### src/rtl/ram8_bank_pkg.sv
// ============================================================================
//  Module   : ram8_pkg
//  Purpose  : Shared sizes, state encoding and word type for the ram8_bank slice.
//  Revision : 1.0 - initial release
// ============================================================================
`default_nettype none
`timescale 1ns/1ps

package ram8_pkg;
   localparam int DEPTH  = 8;
   localparam int ADDR_W = 3;
   localparam int WORD_W = 16;

   typedef enum logic [1:0] {
      ST_IDLE  = 2'd0,
      ST_CLEAR = 2'd1,
      ST_DONE  = 2'd2
   } ram8_state_t;

   typedef logic [WORD_W-1:0] word_t;
endpackage

`default_nettype wire

### src/rtl/ram8_bank_if.sv
// ============================================================================
//  Module   : ram8_bank_if
//  Purpose  : Write/read/clear bus of the 8-word register bank.
//  Revision : 1.0 - initial release
// ============================================================================
`default_nettype none
`timescale 1ns/1ps

interface ram8_bank_if
   import ram8_pkg::*;
#(
   parameter int WIDTH = 16
);
   logic [WIDTH-1:0]  in;
   logic              load;
   logic [ADDR_W-1:0] address;
   logic              clr_req;
   logic [WIDTH-1:0]  out;
   logic              busy;
   logic              clr_done;

   modport master (
      output in, load, address, clr_req,
      input  out, busy, clr_done
   );

   modport slave (
      input  in, load, address, clr_req,
      output out, busy, clr_done
   );
endinterface

`default_nettype wire

### src/rtl/ram8_bank_mux8way16.sv
// ============================================================================
//  Module   : mux8way16
//  Purpose  : 8:1 word multiplexer used as the bank's combinational read path.
//  Revision : 1.0 - initial release
// ============================================================================
`default_nettype none
`timescale 1ns/1ps

module mux8way16
   import ram8_pkg::*;
#(
   parameter int WIDTH = 16
) (
   input  logic [WIDTH-1:0]  a,
   input  logic [WIDTH-1:0]  b,
   input  logic [WIDTH-1:0]  c,
   input  logic [WIDTH-1:0]  d,
   input  logic [WIDTH-1:0]  e,
   input  logic [WIDTH-1:0]  f,
   input  logic [WIDTH-1:0]  g,
   input  logic [WIDTH-1:0]  h,
   input  logic [ADDR_W-1:0] sel,
   output logic [WIDTH-1:0]  out
);
   always_comb begin
      out = a;
      case (sel)
         3'd0:    out = a;
         3'd1:    out = b;
         3'd2:    out = c;
         3'd3:    out = d;
         3'd4:    out = e;
         3'd5:    out = f;
         3'd6:    out = g;
         3'd7:    out = h;
         default: out = a;
      endcase
   end
endmodule

`default_nettype wire

### src/rtl/ram8_bank.sv
// ============================================================================
//  Module   : ram8_bank
//  Purpose  : 8 x WIDTH register bank, combinational read, sequenced clear engine.
//             Optional macro WRITE_BYPASS_EN forwards write data to out.
//  Revision : 1.0 - initial release
// ============================================================================
`default_nettype none
`timescale 1ns/1ps

module ram8_bank
   import ram8_pkg::*;
#(
   parameter int               WIDTH     = 16,
   parameter logic [WIDTH-1:0] CLR_VALUE = '0
) (
   input  logic        clk,
   input  logic        rst_n,
   ram8_bank_if.slave  bus
);
   logic [WIDTH-1:0]  r_mem [DEPTH];
   ram8_state_t       r_state;
   logic [ADDR_W-1:0] r_clr_idx;
   logic              r_busy;
   logic              r_done;
   logic              w_wr_en;
   logic [WIDTH-1:0]  w_rd_data;

   // Host writes are dropped, not stalled, while the clear engine owns the array.
   assign w_wr_en = bus.load && (r_state != ST_CLEAR);

   always_ff @(posedge clk or negedge rst_n) begin
      if (!rst_n) begin
         r_state   <= ST_IDLE;
         r_clr_idx <= '0;
         r_busy    <= 1'b0;
         r_done    <= 1'b0;
      end else begin
         case (r_state)
            ST_IDLE: begin
               r_done <= 1'b0;
               if (bus.clr_req) begin
                  r_state   <= ST_CLEAR;
                  r_clr_idx <= '0;
                  r_busy    <= 1'b1;
               end
            end
            ST_CLEAR: begin
               r_clr_idx <= r_clr_idx + 1'b1;
               if (r_clr_idx == ADDR_W'(DEPTH - 1)) begin
                  r_state <= ST_DONE;
                  r_busy  <= 1'b0;
                  r_done  <= 1'b1;
               end
            end
            ST_DONE: begin
               r_done  <= 1'b0;
               r_state <= ST_IDLE;
            end
            default: begin
               r_state <= ST_IDLE;
               r_busy  <= 1'b0;
               r_done  <= 1'b0;
            end
         endcase
      end
   end

   always_ff @(posedge clk or negedge rst_n) begin
      if (!rst_n) begin
         for (int i = 0; i < DEPTH; i++) begin
            r_mem[i] <= '0;
         end
      end else if (r_state == ST_CLEAR) begin
         r_mem[r_clr_idx] <= CLR_VALUE;
      end else if (w_wr_en) begin
         r_mem[bus.address] <= bus.in;
      end
   end

   mux8way16 #(
      .WIDTH (WIDTH)
   ) u_rd_mux (
      .a   (r_mem[0]),
      .b   (r_mem[1]),
      .c   (r_mem[2]),
      .d   (r_mem[3]),
      .e   (r_mem[4]),
      .f   (r_mem[5]),
      .g   (r_mem[6]),
      .h   (r_mem[7]),
      .sel (bus.address),
      .out (w_rd_data)
   );

`ifdef WRITE_BYPASS_EN
   // Single port: a live write always targets the address being read.
   assign bus.out = (bus.load && !r_busy) ? bus.in : w_rd_data;
`else
   assign bus.out = w_rd_data;
`endif

   assign bus.busy     = r_busy;
   assign bus.clr_done = r_done;
endmodule

`default_nettype wire

### src/flat_wrapper.sv
// flat-port wrapper written by rule: the top's interface ports become plain ports
module ram8_bank_flat import ram8_pkg::*;
#(
   parameter int               WIDTH     = 16,
   parameter logic [WIDTH-1:0] CLR_VALUE = '0
)
  (clk, rst_n, bus_in, bus_load, bus_address, bus_clr_req, bus_out, bus_busy, bus_clr_done);
  ram8_bank_if #(.WIDTH(WIDTH)) bus_i ();
  input  logic clk;
  input  logic rst_n;
  input wire logic [$bits(bus_i.in)-1:0] bus_in;
  input wire logic [$bits(bus_i.load)-1:0] bus_load;
  input wire logic [$bits(bus_i.address)-1:0] bus_address;
  input wire logic [$bits(bus_i.clr_req)-1:0] bus_clr_req;
  output wire logic [$bits(bus_i.out)-1:0] bus_out;
  output wire logic [$bits(bus_i.busy)-1:0] bus_busy;
  output wire logic [$bits(bus_i.clr_done)-1:0] bus_clr_done;
  assign bus_i.in = bus_in;
  assign bus_i.load = bus_load;
  assign bus_i.address = bus_address;
  assign bus_i.clr_req = bus_clr_req;
  assign bus_out = bus_i.out;
  assign bus_busy = bus_i.busy;
  assign bus_clr_done = bus_i.clr_done;
  ram8_bank #(.WIDTH(WIDTH), .CLR_VALUE(CLR_VALUE)) u_core (.clk(clk), .rst_n(rst_n), .bus(bus_i));
endmodule
### config.mk
export PLATFORM = asap7
export DESIGN_NAME = ram8_bank_flat
export DESIGN_NICKNAME = d
export VERILOG_FILES = /design/src/rtl/ram8_bank_pkg.sv /design/src/rtl/ram8_bank_if.sv /design/src/rtl/ram8_bank_mux8way16.sv /design/src/rtl/ram8_bank.sv /design/src/flat_wrapper.sv
export SDC_FILE = /design/constraint.sdc
export NUM_CORES = 1
export LEC_CHECK = 0
export BUFFER_PORTS_ARGS = -buffer_cell BUFx2_ASAP7_75t_R
export CAP_MARGIN = 20
export CORE_UTILIZATION = 50
export CORNER = BC
export DETAILED_ROUTE_END_ITERATION = 10
export PLACE_DENSITY = 0.69
export SLEW_MARGIN = 20
export SYNTH_ARGS = -nofsm -noshare
export SYNTH_HDL_FRONTEND = slang
export SYNTH_SLANG_ARGS = --single-unit
export TNS_END_PERCENT = 10
### constraint.sdc
# times in ps, capacitances in fF
create_clock -name clk -period 480 [get_ports clk]
set_input_delay 72 -clock clk [delete_from_list [all_inputs] [get_ports clk]]
set_output_delay 72 -clock clk [all_outputs]
set_load 2 [all_outputs]
==> flow_summary_export.csv, run 1 <==
group,metric,value,unit
yosys,avgSynthCellArea,0.1494,sq um
grt,globalRoutem2Util,0.2568,
yosys,synth_cell_types,31,
yosys,synth_comb_area_leader,"compound AO/OA/AOI/OAI gates",
critical_path,cpMostUsedCell,"BUFx2",
clock_tree,clkTransAtPathRegs,10,ps
yosys,synth-seq-cells,135,
sta,setup_viol,0,
sta,rsz0062_at_grt,"no",
final_layout,diodes,0,
clock_tree,numCtsBuffers,17,
yosys,synthAdderAreaFrac,0,
clock_tree,postCtsSetupBuffers,0,
place,gp_congestion,0.5601,
final_layout,drive_gt1_frac,0.1831,
place,port_buffers,40,
routing,route.m3.wl,1.149,mm
clock_tree,ctsHoldBuffers,0,
grt,grt_pass1_vias,6444,
clock_tree,post_cts_resized,0,
grt,grt_pass1_wl,3.532,mm
critical_path,critical_path.max_stage_delay,53,ps
grt,grt_overflow_total,0,
sta,fin_tns_setup,0,ps
critical_path,crit_required,408,ps
sta,fin_crit,368.1,ps
routing,drc_errors,0,
pwr,power,1.553,mW
critical_path,reg2reg_depth,4,
floorplan,io_pins,41,
critical_path,crit_slowest_cell,"OA211x2",
yosys,ys_warn_count,1,
clock_tree,clock_latency,62,ps
routing,dr.pass1.iters,4,
final_layout,final_core_util,0.5708,
pwr,p_sw,0.5165,mW
pwr,p_comb_frac,0.303,
critical_path,startpoint_type,"primary input",
sta,hold_viol,0,
yosys,netlist_area,97.53,sq um
sta,relSlewSlack,0.3956,
pwr,pwr-share-seq,0.419,
floorplan,die_x,15.97,um
pwr,leakage,48.38,nW
floorplan,coreArea,191.8,sq um
routing,drt-initial-drc-count,226,
critical_path,worst-setup-path-type,"primary input to output port",
sta,tightest_slew,193.4,ps
critical_path,cp_top_family,"simple AND/OR/NAND/NOR gates",
final_layout,nets,814,
clock_tree,htreeDepth,4,
worst_hold_path,holdCritPathClass,"primary input to async pin",
critical_path,path_depth,6,
sta,period_share,0.7668,
place,hpwlAfterDp,1.357,mm
grt,m4_usage,0.03070,
pwr,p_clk_frac,0.278,
routing,post_drt_wl_per_cell,2.529,um
routing,routed_wl,2.289,mm
status,status,"completed",
critical_path,crit_start,"bus_address[1]",
critical_path,cp_data_arrival_time,296,ps
floorplan,fp.dieH,15.97,um
run,max_cap_viol_count,0,
clock_tree,cts.sinks,135,
yosys,async_flop_share,1.000,
critical_path,endpoint_kind,"output port",
yosys,ys.flop_type,"DFFASRHQNx1",
grt,grt_max_degree,73,
place,pre_cts_slack,115.5,ps
floorplan,std_cell_rows,51,
grt,busiest_layer,"M2",
yosys,synth-simple-area-share,0.09583,
grt,use_m3,0.2184,
final_layout,fillCellCount,1001,
pwr,irDropWorstVdd,4.011,mV
routing,dr_total_vias,7272,
routing,route.m4.wl,349,um
yosys,syn_inst,653,
place,place_inst,874,
final_layout,area_growth,12.27,%
sta,slew_viol_final,0,
critical_path,crit_chain,"BUFx2, INVx2, AND2x2, OA211x2, OR4x1, BUFx2",
pwr,power_density,14180,nW/um^2
yosys,ys_seq_area_frac,0.5247,
yosys,synth_xor_area_frac,0,
routing,vias_per_cell,8.035,
critical_path,r2r_end,"u_core.r_mem[22]",
clock_tree,ctsRootBufferMaster,"BUFx4",
critical_path,crit_fanout,50,
clock_tree,cts_buffer_depth,2,
critical_path,crit_buf_inv,3,
critical_path,r2r_setup_slack,200,ps
pwr,netSwitchingFraction,0.3326,
routing,m2_length,744,um
critical_path,r2r_start,"u_core.r_state[1]",
sta,skew,4.293,ps
final_layout,final_cells,905,
grt,track_usage,0.1083,
pwr,internal_power,1.036,mW
floorplan,start_util,0.5084,
critical_path,endpoint,"bus_out[1]",
floorplan,die-area,254.9,sq um
routing,antenna_left,0,
sta,fmax,2717,MHz
clock_tree,cts_tree,"done",
yosys,synth_compound_area_frac,0.2601,
sta,setup_ws,111.9,ps
-- metal layers --
layer | vias to the layer above | share of wire
M1 | 2513 | -
M4 | 38 | 0.15
M5 | 0 | 0.020
M7 | - | 0
M2 | 4059 | 0.33
M6 | 0 | 0
M3 | 662 | 0.50
-- cells by family (layout without fill, tap and decap cells) --
kind of cell / count (synthesis) / after routing
AOI/OAI and AO/OA: 216 / 216
buffers and inverters: 200 / 216
other: 1 / 135
DFF: 135 / 135
and+or+nand+nor: 101 / 101
-- how the worst min path moves through the flow --
stage                     start          endpoint  slack, ps
3_3_place_gp   u_core.r_mem[31]  u_core.r_mem[31]         46
3_5_place_dp   u_core.r_mem[65]  u_core.r_mem[65]         46
5_1_grt             bus_clr_req   u_core.bus.busy         25
2_1_floorplan  u_core.r_mem[60]  u_core.r_mem[60]         45
6_report                  rst_n  u_core.r_mem[29]         24
4_1_cts             bus_clr_req   u_core.bus.busy         25
-- layout by cell type, fill, tap and decap left out, drive strengths merged, types with 4 or more instances in the layout --
cell and n:
OA211 46, INV 140, AND3 5, TIEHI 135, AND4 4, AND2 7
OR4 11, OR3 8, NAND2 51, BUF 76, AND5 4, AO221 5
AO21 4, NOR2 9, AO32 134, OA21 9, AOI21 8, DFFASRHQN 135
OAI22 6
-- stage by stage --
stage / hold WS (ps) / area [sq um]
2_1_floorplan: 44.81 / 103.4
3_3_place_gp: 45.72 / 104.5
3_5_place_dp: 46.12 / 104.5
4_1_cts: 24.60 / 109.5
5_1_grt: 24.63 / 109.5
6_report: 23.64 / 109.5
-- power by group through the flow --
stage | combinational, mW | clock [mW] | sequential, mW
2_1_floorplan | 0.429 | 0 | 0.632
3_3_place_gp | 0.459 | 0 | 0.655
3_5_place_dp | 0.465 | 0 | 0.658
4_1_cts | 0.467 | 0.435 | 0.651
5_1_grt | 0.494 | 0.447 | 0.658
6_report | 0.470 | 0.432 | 0.651
-- flip-flops by register name (all words and copies together), names as in the netlist --
register / cells
u_core.r_state: 2
u_core.r_mem: 128
u_core.bus.clr_done: 1
u_core.bus.busy: 1
u_core.r_clr_idx: 3
-- layout make-up --
| class | instances | area, sq um | area share |
|---|---|---|---|
| Clock inverter | 1 | 0.08748 | 0.0007989 |
| Timing Repair Buffer | 46 | 3.514 | 0.03209 |
| Sequential cell | 135 | 51.18 | 0.4674 |
| Tie cell | 135 | 5.905 | 0.05393 |
| Clock buffer | 30 | 4.943 | 0.04514 |
| Inverter | 139 | 6.182 | 0.05646 |
| Multi-Input combinational cell | 317 | 34.72 | 0.3170 |
| Tap cell | 102 | 2.974 | 0.02716 |
-- synthesized netlist by cell type, types with 5 or more instances --
cell,instances,area (sq um)
AO221x1,5,0.7290
BUFx6f,6,0.8748
AND2x2,6,0.5249
OAI22x1,6,0.8748
AO32x1,134,15.63
OA21x2,9,0.9185
AND3x1,5,0.4374
INVx1,135,5.905
AOI21x1,8,0.9331
NOR2x1,7,0.6124
NAND2x1,51,4.461
OR3x1,8,0.6998
BUFx3,27,2.362
OA211x2,46,5.365
BUFx2,25,1.823
DFFASRHQNx1,135,51.18
OR4x1,11,1.123
No activity file was read; power rests on OpenSTA's default activity.
==> run 2, diff against run 1 <==
- PLACE_DENSITY: 0.69 -> 0.72
- clock period: 480 -> 300 ps (I/O delays scaled with it)
==> flow_summary_export.csv, run 2 (synthesis results as in run 1) <==
group,metric,value,unit
status,status,"completed",
clock_tree,ctsRootBufferMaster,"BUFx4",
place,place_inst,886,
clock_tree,post_cts_resized,0,
clock_tree,cts_tree,"done",
critical_path,crit_fanout,39,
final_layout,multi_input_area,34.72,sq um
clock_tree,cts_buffer_depth,2,
place,hpwlAfterDp,1.404,mm
critical_path,crit_slowest_cell,"AND2x2",
floorplan,die-area,254.9,sq um
clock_tree,ctsHoldBuffers,1,
final_layout,diodes,0,
floorplan,die_x,15.97,um
pwr,irDropWorstVdd,5.723,mV
critical_path,endpoint_kind,"output port",
final_layout,drive_gt1_frac,0.1951,
final_layout,largest_register_ffs,128,
clock_tree,htreeDepth,4,
floorplan,io_pins,41,
floorplan,fp.dieH,15.97,um
clock_tree,postCtsSetupBuffers,0,
routing,dr.pass1.iters,4,
routing,drc_errors,0,
worst_hold_path,holdCritPathClass,"primary input to async pin",
critical_path,critical_path.max_stage_delay,55,ps
grt,grt_pass1_wl,3.566,mm
final_layout,top_register,"u_core.r_mem",
sta,fmax,3683,MHz
grt,track_usage,0.1101,
clock_tree,cts.sinks,135,
routing,drt-initial-drc-count,360,
final_layout,fin_area,111.0,sq um
sta,slew_viol_final,0,
final_layout,fillCellCount,971,
grt,grt_overflow_total,0,
sta,skew,4.102,ps
routing,post_drt_wl_per_cell,2.525,um
place,port_buffers,40,
critical_path,cp_data_arrival_time,227,ps
place,gp_congestion,0.5806,
sta,setup_viol,0,
place,placed_area,105.6,sq um
grt,grt_max_degree,64,
clock_tree,clock_latency,62,ps
final_layout,area_growth,13.84,%
critical_path,crit_chain,"BUFx2, AND2x2, OA211x2, OR4x1, BUFx2",
pwr,power,2.534,mW
sta,relSlewSlack,0.4425,
routing,routed_wl,2.315,mm
run,max_cap_viol_count,0,
sta,holdWs,1.694,ps
floorplan,coreArea,191.8,sq um
routing,vias_per_cell,8.048,
final_layout,mostFrequentLayoutCells,"135 x INVx1, 135 x DFFASRHQNx1, 135 x TIEHIx1",
critical_path,crit_required,255,ps
sta,period_share,0.9052,
routing,antenna_left,0,
final_layout,final_cells,917,
critical_path,crit_buf_inv,2,
routing,dr_total_vias,7380,
floorplan,std_cell_rows,51,
sta,fin_crit,271.5,ps
critical_path,cp_top_family,"simple AND/OR/NAND/NOR gates",
sta,rsz0062_at_grt,"no",
final_layout,seqCellArea,51.18,sq um
floorplan,start_util,0.5084,
sta,tightest_slew,178.4,ps
critical_path,worst-setup-path-type,"primary input to output port",
clock_tree,numCtsBuffers,17,
critical_path,cpMostUsedCell,"BUFx2",
sta,fin_tns_setup,0,ps
pwr,power_density,22830,nW/um^2
sta,hold_viol,0,
final_layout,nets,827,
grt,grt_pass1_vias,6581,
clock_tree,clkTransAtPathRegs,11,ps
critical_path,startpoint_type,"primary input",
pwr,leakage,49.82,nW
final_layout,largest_registers,"u_core.r_mem x128, u_core.r_clr_idx x3, u_core.r_state x2",
## run 2: area by class of cell
class                           instances  area share
Timing Repair Buffer                   59     0.04281
Tap cell                              102     0.02679
Inverter                              139     0.05568
Multi-Input combinational cell        317      0.3127
Clock buffer                           30     0.04793
Sequential cell                       135      0.4609
Tie cell                              135     0.05318
## run 2: worst paths after layout
kind | start | endpoint | slack [ps] | cells past startpoint
setup / recovery | bus_address[2] | bus_out[13] | 28 | 5
hold / removal | rst_n | u_core.r_mem[11] | 2 | 1
setup reg to reg | u_core.r_state[1] | u_core.r_mem[4] | 42 | 5
hold reg to reg | u_core.r_mem[70] | u_core.r_mem[70] | 46 | 2
max in group asynchronous | rst_n | u_core.r_mem[118] | 187 | 2
min in group clk | bus_in[5] | u_core.r_mem[5] | 6 | 2
## run 2: power breakdown
part           total [mW]  leakage [nW]  switching, mW  internal (mW)
Clock               0.734          4.91          0.253          0.481
Sequential           1.03          13.9          0.148          0.884
Combinational       0.769          31.0          0.428          0.341
## run 2: metrics by stage
stage / setup WS, ps / util
floorplan: 98.19 / -
global placement: 32.10 / 0.5506
detailed placement: 31.33 / 0.5506
CTS: 31.38 / 0.5787
global route: 24.24 / 0.5787
finish: 28.46 / 0.5787
## run 2: layer usage
metal / up-vias / global-route usage / wire length (um)
M7: - / 0 / 0
M6: 0 / 0 / 2
M5: 2 / 0.02700 / 55
M4: 47 / 0.03206 / 355
M3: 654 / 0.2222 / 1174
M2: 4139 / 0.2584 / 727
M1: 2538 / - / -
